File: config.mk
export PLATFORM = ihp-sg13g2
export DESIGN_NAME = cache_mem_arbiter_flat
export DESIGN_NICKNAME = d
export VERILOG_FILES = /design/src/rtl/cache_mem_arbiter_if.sv /design/src/rtl/cache_mem_arbiter.sv /design/src/flat_wrapper.sv
export SDC_FILE = /design/constraint.sdc
export NUM_CORES = 1
export LEC_CHECK = 0
export ABC_AREA = 1
export BUFFER_PORTS_ARGS = -buffer_cell sg13g2_buf_2
export CAP_MARGIN = 20
export CORE_ASPECT_RATIO = 1.75
export CORE_MARGIN = 20
export CORE_UTILIZATION = 40
export CTS_CLUSTER_SIZE = 4
export DETAILED_ROUTE_END_ITERATION = 6
export HOLD_SLACK_MARGIN = 0.03
export PLACE_DENSITY_LB_ADDON = 0.2
export SYNTH_ARGS = -nofsm -noshare
export SYNTH_HDL_FRONTEND = slang
export SYNTH_SLANG_ARGS = --single-unit
File: constraint.sdc
create_clock -name clk -period 3.97 [get_ports clk]
set_input_delay 0.794 -clock clk [delete_from_list [all_inputs] [get_ports clk]]
set_output_delay 0.794 -clock clk [all_outputs]
set_load 0.005 [all_outputs]
File: src/rtl/cache_mem_arbiter_if.sv
// rtl/cache_mem_arbiter_if.sv - AXI master bus bundle for the cache memory arbiter
//
// Purpose: groups the five AXI channels (AR, R, AW, W, B) used by the arbiter.
// Modports:
//   master - arbiter side: drives AR/AW/W payload and VALIDs, RREADY, BREADY
//   slave  - memory side: drives ARREADY, AWREADY, WREADY and the R/B channels
interface cache_mem_arbiter_if #(
  parameter int ADDR_W = 32,
  parameter int DATA_W = 32,
  parameter int ID_W   = 4
);
  logic [ID_W-1:0]   arid;
  logic [ADDR_W-1:0] araddr;
  logic [3:0]        arlen;
  logic [2:0]        arsize;
  logic [1:0]        arburst;
  logic              arvalid;
  logic              arready;

  logic [ID_W-1:0]   rid;
  logic [DATA_W-1:0] rdata;
  logic [1:0]        rresp;
  logic              rlast;
  logic              rvalid;
  logic              rready;

  logic [ID_W-1:0]   awid;
  logic [ADDR_W-1:0] awaddr;
  logic [3:0]        awlen;
  logic [2:0]        awsize;
  logic [1:0]        awburst;
  logic              awvalid;
  logic              awready;

  logic [DATA_W-1:0] wdata;
  logic [3:0]        wstrb;
  logic              wlast;
  logic              wvalid;
  logic              wready;

  logic [ID_W-1:0]   bid;
  logic [1:0]        bresp;
  logic              bvalid;
  logic              bready;

  modport master (
    output arid, araddr, arlen, arsize, arburst, arvalid,
    input  arready,
    input  rid, rdata, rresp, rlast, rvalid,
    output rready,
    output awid, awaddr, awlen, awsize, awburst, awvalid,
    input  awready,
    output wdata, wstrb, wlast, wvalid,
    input  wready,
    input  bid, bresp, bvalid,
    output bready
  );

  modport slave (
    input  arid, araddr, arlen, arsize, arburst, arvalid,
    output arready,
    output rid, rdata, rresp, rlast, rvalid,
    input  rready,
    input  awid, awaddr, awlen, awsize, awburst, awvalid,
    output awready,
    input  wdata, wstrb, wlast, wvalid,
    output wready,
    output bid, bresp, bvalid,
    input  bready
  );
endinterface

File: src/rtl/cache_mem_arbiter.sv
// rtl/cache_mem_arbiter.sv - round-robin I/D cache arbiter onto one AXI master port
//
// Purpose: arbitrates the I-cache and D-cache req/wait interfaces, latches the
// winner and runs either a RD_BEATS line-fill INCR read or a single-beat write.
// Ports:
//   clk, rst                     clock, asynchronous active-high reset
//   i_req/i_addr                 I-cache read request (read only)
//   i_wait/i_rdata/i_rvalid      I-cache stall and read beats
//   d_req/d_write/d_addr/
//   d_wdata/d_type               D-cache request, write data right-aligned
//   d_wait/d_rdata/d_rvalid      D-cache stall and read beats
//   bus_err                      pulse at completion if any RRESP/BRESP was nonzero
//   axi                          AXI master channels (cache_mem_arbiter_if.master)
module cache_mem_arbiter #(
  parameter int ADDR_W   = 32,
  parameter int DATA_W   = 32,
  parameter int ID_W     = 4,
  parameter int RD_BEATS = 4
) (
  input  logic              clk,
  input  logic              rst,
  input  logic              i_req,
  input  logic [ADDR_W-1:0] i_addr,
  output logic              i_wait,
  output logic [DATA_W-1:0] i_rdata,
  output logic              i_rvalid,
  input  logic              d_req,
  input  logic              d_write,
  input  logic [ADDR_W-1:0] d_addr,
  input  logic [DATA_W-1:0] d_wdata,
  input  logic [1:0]        d_type,
  output logic              d_wait,
  output logic [DATA_W-1:0] d_rdata,
  output logic              d_rvalid,
  output logic              bus_err,
  cache_mem_arbiter_if.master axi
);
  localparam int OFF_W = $clog2(RD_BEATS * 4);
  localparam logic [ADDR_W-1:0] LINE_MASK = ~((ADDR_W'(1) << OFF_W) - ADDR_W'(1));

  typedef enum logic [2:0] {S_IDLE, S_AR, S_R, S_AW, S_W, S_B} state_t;

  state_t            state, state_nxt;
  // owner / last_grant / grant_d: 0 = I-cache, 1 = D-cache
  logic              owner, last_grant, grant_vld, grant_d;
  logic [ADDR_W-1:0] lat_addr;
  logic [DATA_W-1:0] lat_wdata;
  logic [1:0]        lat_type;
  logic              err_acc;
  logic              beat, rd_done, wr_done, done;
  logic              ar_on, aw_on, w_on;
  logic              unused_id;

  always_ff @(posedge clk or posedge rst) begin
    if (rst) begin
      state      <= S_IDLE;
      owner      <= 1'b0;
      last_grant <= 1'b0;
      lat_addr   <= '0;
      lat_wdata  <= '0;
      lat_type   <= 2'd0;
      err_acc    <= 1'b0;
    end else begin
      state <= state_nxt;
      if (grant_vld) begin
        owner      <= grant_d;
        last_grant <= grant_d;
        lat_addr   <= grant_d ? d_addr : i_addr;
        lat_wdata  <= grant_d ? d_wdata : '0;
        lat_type   <= grant_d ? d_type : 2'd0;
      end
      if (state == S_IDLE)
        err_acc <= 1'b0;
      else if ((beat && axi.rresp != 2'b00) || (state == S_B && axi.bvalid && axi.bresp != 2'b00))
        err_acc <= 1'b1;
    end
  end

  always_comb begin
    state_nxt = state;
    grant_vld = 1'b0;
    grant_d   = 1'b0;
    unique case (state)
      S_IDLE: begin
        if (i_req && d_req) begin
          grant_vld = 1'b1;
          grant_d   = ~last_grant;  // tie goes to whoever did not win last
        end else if (i_req || d_req) begin
          grant_vld = 1'b1;
          grant_d   = d_req;
        end
        if (grant_vld)
          state_nxt = (grant_d && d_write) ? S_AW : S_AR;
      end
      S_AR:    if (axi.arready) state_nxt = S_R;
      S_R:     if (axi.rvalid && axi.rlast) state_nxt = S_IDLE;
      S_AW:    if (axi.awready) state_nxt = S_W;
      S_W:     if (axi.wready) state_nxt = S_B;
      S_B:     if (axi.bvalid) state_nxt = S_IDLE;
      default: state_nxt = S_IDLE;
    endcase
  end

  assign beat    = (state == S_R) && axi.rvalid;
  assign rd_done = beat && axi.rlast;
  assign wr_done = (state == S_B) && axi.bvalid;
  assign done    = rd_done || wr_done;

  assign i_wait   = i_req && !(!owner && done);
  assign d_wait   = d_req && !(owner && done);
  assign i_rvalid = beat && !owner;
  assign d_rvalid = beat && owner;
  assign i_rdata  = i_rvalid ? axi.rdata : '0;
  assign d_rdata  = d_rvalid ? axi.rdata : '0;
  assign bus_err  = done && (err_acc || (rd_done && axi.rresp != 2'b00) ||
                             (wr_done && axi.bresp != 2'b00));

  // Routing relies on the latched owner; returned IDs are deliberately ignored.
  assign unused_id = ^{axi.rid, axi.bid};

  assign ar_on = (state == S_AR);
  assign aw_on = (state == S_AW);
  assign w_on  = (state == S_W);

  assign axi.arvalid = ar_on;
  assign axi.arid    = ar_on ? ID_W'(owner) : '0;
  assign axi.araddr  = ar_on ? (lat_addr & LINE_MASK) : '0;
  assign axi.arlen   = ar_on ? 4'(RD_BEATS - 1) : 4'd0;
  assign axi.arsize  = ar_on ? 3'd2 : 3'd0;
  assign axi.arburst = ar_on ? 2'b01 : 2'b00;
  assign axi.rready  = (state == S_R);

  assign axi.awvalid = aw_on;
  assign axi.awid    = aw_on ? ID_W'(1) : '0;
  assign axi.awaddr  = aw_on ? lat_addr : '0;
  assign axi.awlen   = 4'd0;
  assign axi.awsize  = aw_on ? 3'd2 : 3'd0;
  assign axi.awburst = aw_on ? 2'b01 : 2'b00;

  assign axi.wvalid  = w_on;
  assign axi.wlast   = w_on;
  assign axi.bready  = (state == S_B);

  // Sub-word writes replicate the datum across lanes so the strobe alone selects it.
  always_comb begin
    axi.wstrb = 4'b0000;
    axi.wdata = '0;
    if (w_on) begin
      unique case (lat_type)
        2'd0: begin
          axi.wstrb = 4'b0001 << lat_addr[1:0];
          axi.wdata = {4{lat_wdata[7:0]}};
        end
        2'd1: begin
          axi.wstrb = 4'b0011 << {lat_addr[1], 1'b0};
          axi.wdata = {2{lat_wdata[15:0]}};
        end
        default: begin
          axi.wstrb = 4'b1111;
          axi.wdata = lat_wdata;
        end
      endcase
    end
  end
endmodule

File: src/flat_wrapper.sv
// flat-port wrapper written by rule: the top's interface ports become plain ports
module cache_mem_arbiter_flat 
#(
  parameter int ADDR_W   = 32,
  parameter int DATA_W   = 32,
  parameter int ID_W     = 4,
  parameter int RD_BEATS = 4
)
  (clk, rst, i_req, i_addr, i_wait, i_rdata, i_rvalid, d_req, d_write, d_addr, d_wdata, d_type, d_wait, d_rdata, d_rvalid, bus_err, axi_arid, axi_araddr, axi_arlen, axi_arsize, axi_arburst, axi_arvalid, axi_arready, axi_rid, axi_rdata, axi_rresp, axi_rlast, axi_rvalid, axi_rready, axi_awid, axi_awaddr, axi_awlen, axi_awsize, axi_awburst, axi_awvalid, axi_awready, axi_wdata, axi_wstrb, axi_wlast, axi_wvalid, axi_wready, axi_bid, axi_bresp, axi_bvalid, axi_bready);
  cache_mem_arbiter_if #(.ADDR_W(ADDR_W), .DATA_W(DATA_W), .ID_W(ID_W)) axi_i ();
  input  logic clk;
  input  logic rst;
  input  logic i_req;
  input  logic [ADDR_W-1:0] i_addr;
  output logic i_wait;
  output logic [DATA_W-1:0] i_rdata;
  output logic i_rvalid;
  input  logic d_req;
  input  logic d_write;
  input  logic [ADDR_W-1:0] d_addr;
  input  logic [DATA_W-1:0] d_wdata;
  input  logic [1:0] d_type;
  output logic d_wait;
  output logic [DATA_W-1:0] d_rdata;
  output logic d_rvalid;
  output logic bus_err;
  output wire logic [$bits(axi_i.arid)-1:0] axi_arid;
  output wire logic [$bits(axi_i.araddr)-1:0] axi_araddr;
  output wire logic [$bits(axi_i.arlen)-1:0] axi_arlen;
  output wire logic [$bits(axi_i.arsize)-1:0] axi_arsize;
  output wire logic [$bits(axi_i.arburst)-1:0] axi_arburst;
  output wire logic [$bits(axi_i.arvalid)-1:0] axi_arvalid;
  input wire logic [$bits(axi_i.arready)-1:0] axi_arready;
  input wire logic [$bits(axi_i.rid)-1:0] axi_rid;
  input wire logic [$bits(axi_i.rdata)-1:0] axi_rdata;
  input wire logic [$bits(axi_i.rresp)-1:0] axi_rresp;
  input wire logic [$bits(axi_i.rlast)-1:0] axi_rlast;
  input wire logic [$bits(axi_i.rvalid)-1:0] axi_rvalid;
  output wire logic [$bits(axi_i.rready)-1:0] axi_rready;
  output wire logic [$bits(axi_i.awid)-1:0] axi_awid;
  output wire logic [$bits(axi_i.awaddr)-1:0] axi_awaddr;
  output wire logic [$bits(axi_i.awlen)-1:0] axi_awlen;
  output wire logic [$bits(axi_i.awsize)-1:0] axi_awsize;
  output wire logic [$bits(axi_i.awburst)-1:0] axi_awburst;
  output wire logic [$bits(axi_i.awvalid)-1:0] axi_awvalid;
  input wire logic [$bits(axi_i.awready)-1:0] axi_awready;
  output wire logic [$bits(axi_i.wdata)-1:0] axi_wdata;
  output wire logic [$bits(axi_i.wstrb)-1:0] axi_wstrb;
  output wire logic [$bits(axi_i.wlast)-1:0] axi_wlast;
  output wire logic [$bits(axi_i.wvalid)-1:0] axi_wvalid;
  input wire logic [$bits(axi_i.wready)-1:0] axi_wready;
  input wire logic [$bits(axi_i.bid)-1:0] axi_bid;
  input wire logic [$bits(axi_i.bresp)-1:0] axi_bresp;
  input wire logic [$bits(axi_i.bvalid)-1:0] axi_bvalid;
  output wire logic [$bits(axi_i.bready)-1:0] axi_bready;
  assign axi_arid = axi_i.arid;
  assign axi_araddr = axi_i.araddr;
  assign axi_arlen = axi_i.arlen;
  assign axi_arsize = axi_i.arsize;
  assign axi_arburst = axi_i.arburst;
  assign axi_arvalid = axi_i.arvalid;
  assign axi_i.arready = axi_arready;
  assign axi_i.rid = axi_rid;
  assign axi_i.rdata = axi_rdata;
  assign axi_i.rresp = axi_rresp;
  assign axi_i.rlast = axi_rlast;
  assign axi_i.rvalid = axi_rvalid;
  assign axi_rready = axi_i.rready;
  assign axi_awid = axi_i.awid;
  assign axi_awaddr = axi_i.awaddr;
  assign axi_awlen = axi_i.awlen;
  assign axi_awsize = axi_i.awsize;
  assign axi_awburst = axi_i.awburst;
  assign axi_awvalid = axi_i.awvalid;
  assign axi_i.awready = axi_awready;
  assign axi_wdata = axi_i.wdata;
  assign axi_wstrb = axi_i.wstrb;
  assign axi_wlast = axi_i.wlast;
  assign axi_wvalid = axi_i.wvalid;
  assign axi_i.wready = axi_wready;
  assign axi_i.bid = axi_bid;
  assign axi_i.bresp = axi_bresp;
  assign axi_i.bvalid = axi_bvalid;
  assign axi_bready = axi_i.bready;
  cache_mem_arbiter #(.ADDR_W(ADDR_W), .DATA_W(DATA_W), .ID_W(ID_W), .RD_BEATS(RD_BEATS)) u_core (.clk(clk), .rst(rst), .i_req(i_req), .i_addr(i_addr), .i_wait(i_wait), .i_rdata(i_rdata), .i_rvalid(i_rvalid), .d_req(d_req), .d_write(d_write), .d_addr(d_addr), .d_wdata(d_wdata), .d_type(d_type), .d_wait(d_wait), .d_rdata(d_rdata), .d_rvalid(d_rvalid), .bus_err(bus_err), .axi(axi_i));
endmodule
# --- Yosys cells after proc, flatten, opt, wreduce, memory -nomap -nowiden ---
# Index checks and enable logic that the tools add are counted.
word_totals:
  elab_cells: 87
  input_bits: 153
  ff_bits: 71
classes:
  eq_ne: 12
  reduce_logical: 30
  shifts: 2
  n_bitwise: 1
  mux: 36
op_table:
  columns: ["operator", "n"]
  rows:
  - ["2-to-1 mux 32 bit", 7]
  - ["case mux 32 bit (2 select lines)", 1]
  - ["2-to-1 mux 3 bit", 6]
  - ["case mux 3 bit (6 select lines)", 1]
  - ["logical AND 1 bit", 16]
  - ["2-to-1 mux 1 bit", 14]
  - ["2-to-1 mux 2 bit", 5]
  - ["inequality test 2 bit, second input constant", 4]
  - ["case mux 4 bit (2 select lines)", 1]
  - ["== test 3 x 2 -> 1 bit, second input constant", 2]
  - ["== test 3 bit, second input constant", 2]
  - ["AND reduction 6 bit", 1]
  - ["nonzero test 2 bit", 3]
  - ["logical OR 1 bit", 5]
  - ["2-to-1 mux 4 bit", 1]
  - ["inequality test 2 x 1 -> 1 bit, second input constant", 2]
  - ["<< shifter 1 x 2 -> 4 bit, first input constant", 1]
  - ["<< shifter 2 x 2 -> 4 bit, first input constant", 1]
  - ["== test 3 x 1 -> 1 bit, second input constant", 1]
  - ["logical NOT 1 bit", 3]
  - ["logical NOT 3 bit", 1]
  - ["== test 2 x 1 -> 1 bit, second input constant", 1]
  - ["logical NOT 2 bit", 1]
  - ["NOT 1 bit", 1]

# --- Logic depth before layout (Yosys ltp) ---
# Gate-level depths: netlist (run 1).
logic_depth:
  word_depth: 8
  ltp_mapped: 9
  mapped_depth_nobuf: 8

# --- Least setup slack after synthesis (run 1) ---
# OpenSTA, ideal clock, no wires.
synth_path:
  path_type: "in2out"
  from: "input axi_rvalid"
  to: "output d_rdata[10]"
  arrival_time_ns: 1.154
  stages: 5
  path_slack_ns: 2.022
  cell_sequence: "nand2_2 nor2_2 inv_2 buf_4 nor2_1"
synth_between:
  elab_chain_cells: 3
synth_lines:
  columns: ["element", "line", "text"]
  rows:
  - ["start: declaration", "flat_wrapper.sv:38", "input wire logic [$bits(axi_i.rvalid)-1:0] axi_rvalid;"]
  - ["logical AND 1 bit", "cache_mem_arbiter.sv:104", "assign beat = (state == S_R) && axi.rvalid;"]
  - ["logical AND 1 bit", "cache_mem_arbiter.sv:112", "assign d_rvalid = beat && owner;"]
  - ["named net d_rvalid", "flat_wrapper.sv:25", "output logic d_rvalid;"]
  - ["2-to-1 mux 32 bit", "cache_mem_arbiter.sv:114", "assign d_rdata = d_rvalid ? axi.rdata : '0;"]
  - ["end: declaration", "flat_wrapper.sv:24", "output logic [DATA_W-1:0] d_rdata;"]
# The timed path passes the listed nets, and every way through them passes these cells.

# --- Final worst setup path (run 1) ---
layout_path:
  from: "register u_core.state[2]"
  to: "output axi_awaddr[18]"
layout_between:
  elab_chain_cells: 2
layout_lines:
  columns: ["element", "line", "text"]
  rows:
  - ["start: declaration", "cache_mem_arbiter.sv:43", "state_t state, state_nxt;"]
  - ["start signal: assignment", "cache_mem_arbiter.sv:64", "state <= state_nxt;"]
  - ["== test 3 x 2 -> 1 bit", "cache_mem_arbiter.sv:122", "assign aw_on = (state == S_AW);"]
  - ["2-to-1 mux 32 bit", "cache_mem_arbiter.sv:135", "assign axi.awaddr = aw_on ? lat_addr : '0;"]
  - ["end: declaration", "flat_wrapper.sv:41", "output wire logic [$bits(axi_i.awaddr)-1:0] axi_awaddr;"]
# Every way passes these cells.

==> reports/metrics.cfg, run 1 <==
[layout]
fillers = 1234
final_cell_mix = buf_2, nor2_1, inv_1, nand2_1, dfrbpq_1
stdcell_count = 1046
area_growth_pct = 43.1
insertedDiodeCount = 0
layout_commonest_cell = buf_2
nNetsFinal = 1192
final_cell_area_um2 = 12000
post_route_cells_drive_above_1_share = 0.346

[floorplan]
core_area_um2 = 20200
initial_core_util = 0.416
rows = 49
die_h_um = 232
io_pins = 354
chipWidth_um = 149
die_area_um2 = 34600
tap_cells = 0

[synthesis]
yosysSeqAreaShare = 0.415
synth_top_area_share = 0.415
syn_area_um2 = 8390
ys_seq_elements = 71
yosysWarnings = 1
synth_area_leader_cell = dfrbpq_1
synthDistinctLibCells = 22
synth_cells = 686
synth_area_leaders = dfrbpq_1, nor2_1, nand2_1
postSynthAreaPerCell_um2 = 12.2

[sta]
fanout_violations = 1
setup_viol = 0
min_period_ns = 2.47
timing.hold.ws_ns = 0.291
relSlewSlack = 0.843
slew_violations = 0
fmax_mhz = 405
tns_ns = 0
worst_pin_slew_ns = 0.394
finalCritPeriodShare = 0.622
rsz0062_at_grt = false
hold_viol = 0
skew_ns = 0.0103

[clock_network]
clock_latency_ns = 0.30
clk_transition_reported_paths_ns = 0.03
root_buffer = buf_8
tritoncts = built
cts_max_path_buffers = 2
cts_resized = 0
numCtsBuffers = 17
cts_hold_buffers = 0
cts.sinks = 71
htreeDepth = 4
postCtsSetupRepairBufs = 0

[setup_path]
crit_buf_inv = 6
crit_type = reg2out
r2r_cells = 10
required_ns = 3.18
cp_data_arrival_time_ns = 1.68
cp_common_cell = buf_1
crit_cells = 8
cp_max_fo = 8
crit_chain = buf_1, nor2_1, inv_1, buf_1, buf_1, buf_1, nor2_1, buf_2
cp-end-kind = output port
max_stage_delay_ns = 0.20
crit_slowest_cell = nor2_1
path_delay_family = buffers and inverters
start_kind = register

[routing]
drtIter0Drc = 221
postRouteAntennaNets = 0
dr.pass1.iters = 4
via_count = 5210
wire_per_inst_um = 25.9
totalWireLength_mm = 27.1
drt-vias-per-instance = 4.98
drc = 0

[place]
io_buffers = 323
dp.cells = 1020
place.gp.congestion = 0.633
dp_hpwl_mm = 23.4
placed_area_um2 = 11200

[status]
status = complete, but fails checks
violations = max-fanout violations

[grt]
grt_pass1_wl_mm = 38.9
grt_max_degree = 17
gr-total-overflow = 0
grt_pass1_vias = 5277
antenna_found_initial = 0
globalRouteTotalUtil = 0.103

[power_and_ir_drop]
power_mw = 3.55
power.switching_mw = 1.09
power_frac_seq = 0.420
switching_share = 0.306
clockPowerShare = 0.240
comb_power_share = 0.339
p_per_area_nw_per_um2 = 296
p_leak_nw = 567
p_int_mw = 2.47
vdd_drop_max_mv = 5.15

[worst_hold_path]
hold_depth = 2
hp-class = reg2reg

[flow_run]
cap_violations = 0

[final cells by class]
class	instances	area, um2	area share
multi-input combinational	424	3540	0.294
sequential	71	3480	0.290
timing repair buffer	388	3400	0.283
clock buffer	17	749	0.0624
inverter	115	637	0.0530
tie	22	160	0.0133
clock inverter	9	49.0	0.00408
[flip-flops by register name (all words and copies together), names as in the netlist]
register / count
u_core.lat_wdata: 32
u_core.err_acc: 1
u_core.lat_addr: 32
u_core.state: 3
u_core.owner: 1
u_core.lat_type: 2
[power by group through the flow]
stage / registers (mW) / logic (mW) / clock network, mW
6_report: 1.49 / 1.20 / 0.854
3_3_place_gp: 1.49 / 1.20 / 0
3_5_place_dp: 1.50 / 1.20 / 0
4_1_cts: 1.50 / 1.21 / 0.867
5_1_grt: 1.52 / 1.36 / 0.900
2_1_floorplan: 1.47 / 0.777 / 0
[through the flow]
step	setup WS (ns)	util
after floorplan	1.73	-
after global placement	1.60	0.556
after detailed placement	1.60	0.556
after CTS	1.46	0.595
after global routing	1.33	0.595
final	1.50	0.595
[Yosys cell counts (all sizes together)]
master  number
nor3         5
a21oi       56
inv        115
tielo        1
nor2       173
nand3        6
a221oi       8
dfrbpq      71
a22oi       32
nand2      105
nand2b       1
buf         75
o21ai       38
[tightest hold or removal path, delay by kind of cell (launching register included)]
family / cells / cell delay, ns
AOI/OAI and AO/OA: 1 / 0.04
DFF: 1 / 0.17
and+or+nand+nor: 1 / 0.04
[logic make-up after synthesis]
logic type      after synthesis  share of synthesized area
simple gates                290                      0.257
buf+inv                     190                      0.163
compound gates              134                      0.164
flops                        71                      0.415
other cells                   1                   0.000865
[layer usage]
layer,wire (um),track usage,share of wire,vias to the layer above
Metal1,-,-,-,2843
Metal2,12700,0.231,0.47,2272
Metal3,14000,0.183,0.52,95
Metal4,433,0.000130,0.016,0
Metal5,0,0,0,-
[final timing paths]
path / from / end / slack (ns)
min in group asynchronous: rst / u_core.lat_wdata[5]$_DFFE_PP0P_ / 0.88
max: u_core.state[2]$_DFFE_PP0P_ / axi_awaddr[18] / 1.50
max reg2reg: u_core.state[2]$_DFFE_PP0P_ / u_core.lat_addr[12]$_DFFE_PP0P_ / 2.21
min: u_core.lat_wdata[26]$_DFFE_PP0P_ / u_core.lat_wdata[26]$_DFFE_PP0P_ / 0.29
max in group asynchronous: rst / u_core.state[0]$_DFFE_PP0P_ / 2.26
min reg2reg: u_core.lat_wdata[26]$_DFFE_PP0P_ / u_core.lat_wdata[26]$_DFFE_PP0P_ / 0.29
(Power assumes the default switching activity.)
==> run 2: changes to the inputs <==
==> constraint.sdc (replaced) <==
create_clock -name clk -period 2 [get_ports clk]
set_input_delay 0.4 -clock clk [delete_from_list [all_inputs] [get_ports clk]]
set_output_delay 0.4 -clock clk [all_outputs]
set_load 0.005 [all_outputs]
==> run 2 against run 1 <==
Effect of this change: the flow still finishes with violations (max-fanout violations); sequential power grew 99%; sequential cell count unchanged; count of clock-buffer cells in the layout unchanged; largest power group unchanged.
==> reports/metrics.cfg, run 2 (synthesized netlist as in run 1, its figures left out) <==
[place]
place.gp.congestion = 0.632
pre_cts_ws_ns = 0.358
placed_area_um2 = 11300
io_buffers = 323
dp_hpwl_mm = 23.8
dp.cells = 1024

[sta]
timing.hold.ws_ns = 0.274
fanout_violations = 1
skew_ns = 0.00725
min_period_ns = 1.83
rsz0062_at_grt = false
relSlewSlack = 0.833
worst_pin_slew_ns = 0.420
hold_viol = 0
fmax_mhz = 547
finalCritPeriodShare = 0.914
setup_ws_ns = 0.172
setup_viol = 0
slew_violations = 0
tns_ns = 0

[grt]
busiest_layer = Metal2
grt_use_metal3 = 0.184
globalRouteTotalUtil = 0.104
grtUsagemetal2 = 0.238
gr-total-overflow = 0
grt_pass1_wl_mm = 39.2
grtUsagemetal4 = 0
grt_max_degree = 17
antenna_found_initial = 0
grt_pass1_vias = 5330

[status]
violations = max-fanout violations
status = complete, but fails checks

[layout]
seq_area_um2 = 3480
final_cell_area_um2 = 12100
nNetsFinal = 1196
area_growth_pct = 43.7
largestRegisters = u_core.lat_addr x32, u_core.lat_wdata x32, u_core.state x3
fillers = 1229
multi_input_area_um2 = 3540
post_route_cells_drive_above_1_share = 0.351
layout_commonest_cell = buf_2
stdcell_count = 1050
fin_util = 0.598
insertedDiodeCount = 0
final_cell_mix = buf_2, nor2_1, inv_1, nand2_1, dfrbpq_1

[clock_network]
numCtsBuffers = 17
clock_latency_ns = 0.29
root_buffer = buf_8
htreeDepth = 4
postCtsSetupRepairBufs = 0
tritoncts = built
cts_max_path_buffers = 2
clk_transition_reported_paths_ns = 0.03
cts.sinks = 71

[floorplan]
die_h_um = 232
rows = 49
initial_core_util = 0.416
io_pins = 354
tap_cells = 0
core_area_um2 = 20200
chipWidth_um = 149
die_area_um2 = 34600

[power_and_ir_drop]
p_per_area_nw_per_um2 = 587
vdd_drop_max_mv = 10.7
p_leak_nw = 568
power_mw = 7.08

[routing]
drtIter0Drc = 244
postRouteAntennaNets = 0
drt-metal2-wl_mm = 12.8
totalWireLength_mm = 27.5
wl_metal3_mm = 14.2
drt-vias-per-instance = 5.07
wire_per_inst_um = 26.2
drc = 0
via_count = 5322
dr.pass1.iters = 4
wl_metal4_um = 503

[setup_path]
cp-end-kind = output port
required_ns = 1.60
start_kind = register
rrSetupSlack_ns = 0.48
cp_max_fo = 8
crit_type = reg2out
cp_data_arrival_time_ns = 1.43

[worst_hold_path]
hp-class = in2reg

[flow_run]
cap_violations = 0

-- run 2: worst paths after layout --
check	start	to	depth (start not counted)
max	u_core.state[2]$_DFFE_PP0P_	axi_awaddr[20]	7
min	d_wdata[3]	u_core.lat_wdata[3]$_DFFE_PP0P_	3
max reg2reg	u_core.state[0]$_DFFE_PP0P_	u_core.lat_addr[16]$_DFFE_PP0P_	7
min reg2reg	u_core.lat_wdata[26]$_DFFE_PP0P_	u_core.lat_wdata[26]$_DFFE_PP0P_	2
max in group asynchronous	rst	u_core.lat_addr[15]$_DFFE_PP0P_	4
min in group asynchronous	rst	u_core.lat_wdata[6]$_DFFE_PP0P_	2
-- run 2: area by class of cell --
class,instances,share of cell area
Clock inverter,9,0.00406
Clock buffer,17,0.0621
Inverter,115,0.0528
Timing Repair Buffer,392,0.286
Tie cell,22,0.0132
Sequential cell,71,0.288
Multi-Input combinational cell,424,0.294
-- run 2: critical path, stage by stage (launching register included) --
cell and delay, ns:
dfrbpq_1 0.21, buf_1 0.14, nor2_1 0.19, inv_1 0.14
buf_4 0.13, buf_1 0.14, nor2_1 0.09, buf_2 0.10
-- run 2: layer usage --
metal	vias up	share of wire
Metal5	-	0.00036
Metal4	3	0.018
Metal3	96	0.51
Metal2	2373	0.47
Metal1	2850	-
-- run 2: report_power, final --
part | total (mW) | switching [mW] | internal, mW
registers | 2.97 | 0.184 | 2.78
clock network | 1.69 | 0.484 | 1.21
logic | 2.43 | 1.51 | 0.915
-- run 2: timing repair --
item                                    4_1_cts  5_1_grt
gates resized for setup                       0        2
endpoints found under the setup margin        0       18
hold buffers                                  0        0
==> run 3: changes to the inputs <==
--- a/config.mk
+++ b/config.mk
@@ -5,7 +5,6 @@
 export SDC_FILE = /design/constraint.sdc
 export NUM_CORES = 1
 export LEC_CHECK = 0
-export ABC_AREA = 1
 export BUFFER_PORTS_ARGS = -buffer_cell sg13g2_buf_2
 export CAP_MARGIN = 20
 export CORE_ASPECT_RATIO = 1.75
==> run 3 against run 2 <==
Effect of this change: the flow still finishes with violations (max-fanout violations); register-to-register slack gained 0.09 ns; final area increased by 1.1%; first-iteration DRC count increased by 9.0%; wire length grew 5.1%; critical endpoint is now i_rdata[14].
==> reports/metrics.cfg, run 3 <==
[clock_network]
root_buffer = buf_8
clock_latency_ns = 0.29
numCtsBuffers = 17
htreeDepth = 4
cts.sinks = 71
clk_transition_reported_paths_ns = 0.03
tritoncts = built
cts_max_path_buffers = 2
cts_hold_buffers = 0

[place]
dp_hpwl_mm = 25.1
place.gp.congestion = 0.710
dp.cells = 899
io_buffers = 323

[synthesis]
synth_cells = 553
yosysWarnings = 1
netlist_top_cells_count = and2_1, mux2_1, dfrbpq_1, inv_1
synthDistinctLibCells = 28
synth_top_area_share = 0.391
synth_flop_cell = dfrbpq_1
syn_area_um2 = 8900
synthMostInstantiatedCell = and2_1
postSynthAreaPerCell_um2 = 16.1
ys_seq_elements = 71
yosysSeqAreaShare = 0.391
synth_area_leader_cell = dfrbpq_1
synth_area_leaders = dfrbpq_1, mux2_1, and2_1

[floorplan]
die_h_um = 237
core_area_um2 = 21700
die_area_um2 = 36300
rows = 51
chipWidth_um = 153
tap_cells = 0
initial_core_util = 0.411
io_pins = 354

[setup_path]
cp_max_fo = 8
crit_type = reg2out
path_delay_family = simple AND/OR/NAND/NOR gates
crit_slowest_cell = dfrbpq_1
crit_chain = buf_1, and3_1, and2_1, buf_1, and2_1, buf_2
crit_buf_inv = 3
max_stage_delay_ns = 0.25
cp-end-kind = output port
start_kind = register
required_ns = 1.60
cp_data_arrival_time_ns = 1.48

[sta]
relSlewSlack = 0.855
setup_viol = 0
fanout_violations = 1
tns_ns = 0
min_period_ns = 1.88
finalCritPeriodShare = 0.938
slew_violations = 0
rsz0062_at_grt = false
hold_viol = 0
worst_pin_slew_ns = 0.363
fmax_mhz = 533
skew_ns = 0.00253

[routing]
dr.pass1.iters = 4
wl_metal4_um = 737
totalWireLength_mm = 28.9
drtIter0Drc = 266
drc = 0
drt-metal2-wl_mm = 14.3
postRouteAntennaNets = 0
wire_per_inst_um = 31.2
via_count = 5003
wl_metal3_mm = 13.9
drt-vias-per-instance = 5.41

[grt]
antenna_found_initial = 0
grt_pass1_vias = 5177
grt_max_degree = 17
globalRouteTotalUtil = 0.105
grt_pass1_wl_mm = 41.0
gr-total-overflow = 0

[power_and_ir_drop]
power_mw = 8.06
p_leak_nw = 668
vdd_drop_max_mv = 18.7
p_per_area_nw_per_um2 = 661

[layout]
fillers = 1273
final_cell_mix = buf_2, and2_1, mux2_1, dfrbpq_1, buf_1
insertedDiodeCount = 0
area_growth_pct = 37.0
stdcell_count = 925
nNetsFinal = 1071
largestRegisters = u_core.lat_addr x32, u_core.lat_wdata x32, u_core.state x3
post_route_cells_drive_above_1_share = 0.390
layout_commonest_cell = buf_2

[worst_hold_path]
hp-class = in2reg

[status]
violations = max-fanout violations
status = complete, but fails checks

[flow_run]
cap_violations = 0

run 3: changes by cell type after synthesis, sizes merged, moves of 9 or more:
cell / delta
a21oi: -34
and2: +137
inv: -74
mux2: +72
nand2: -83
nand2b: +9
nor2: -148
nor2b: +10
o21ai: -24
run 3: what timing repair did:
item | CTS | global route
endpoints found under the setup margin | 0 | 22
resized for setup | 0 | 5
endpoints found under the hold margin | 0 | 0
setup buffers | 0 | 0
run 3: final cells by class:
| type | count | area (um2) | area share |
|---|---|---|---|
| clock buffers | 17 | 749 | 0.0614 |
| clock inverters | 9 | 49.0 | 0.00402 |
| inverters | 41 | 229 | 0.0187 |
| multi-input cells | 366 | 4020 | 0.329 |
| flip-flops and latches | 71 | 3480 | 0.285 |
| tie cells | 22 | 160 | 0.0131 |
| repair buffers | 399 | 3510 | 0.288 |
run 3: stage by stage:
| step | instance area (um2) | setup WS [ns] | utilization | hold WS, ns |
|---|---|---|---|---|
| after global placement | 11400 | 0.336 | 0.525 | 0.305 |
| after floorplan | 9050 | 0.154 | - | 0.289 |
| after CTS | 12200 | 0.0690 | 0.562 | 0.260 |
| after global routing | 12200 | 0.00268 | 0.563 | 0.263 |
| final | 12200 | 0.124 | 0.563 | 0.283 |
| after detailed placement | 11400 | 0.283 | 0.525 | 0.307 |
run 3: layer usage:
layer   global-route usage  up-vias  share of wire
Metal5                   0        -       0.000035
Metal4             0.00346        2          0.026
Metal3               0.171      117           0.48
Metal2               0.257     2332           0.49
Metal1                   -     2552              -
run 3: where the power goes:
group	total (mW)	internal, mW	switching [mW]
sequential	3.36	2.95	0.413
clock	1.71	1.21	0.501
combinational	2.99	1.58	1.41
run 3: logic make-up after synthesis:
kind of cell           synth area share
and+or+nand+nor                   0.215
buffers and inverters             0.159
AOI/OAI and AO/OA                0.0869
muxes                             0.147
DFF                               0.391
other                          0.000816
run 3: final timing paths:
path                                                   from                               end  slack, ns  cells past startpoint
max                             u_core.state[1]$_DFFE_PP0P_                       i_rdata[14]       0.12                      6
min in group asynchronous                               rst    u_core.lat_addr[3]$_DFFE_PP0P_       0.43                      2
min reg2reg                u_core.lat_wdata[27]$_DFFE_PP0P_  u_core.lat_wdata[27]$_DFFE_PP0P_       0.32                      2
min                                             d_wdata[30]  u_core.lat_wdata[30]$_DFFE_PP0P_       0.28                      3
max in group asynchronous                               rst  u_core.lat_wdata[24]$_DFFE_PP0P_       1.04                      4
max reg2reg                     u_core.state[1]$_DFFE_PP0P_   u_core.lat_addr[16]$_DFFE_PP0P_       0.57                      6
run 3: worst min-delay path, cell delays in order:
cell     delay (ns)
buf_2          0.06
a22oi_1        0.06
inv_1          0.03
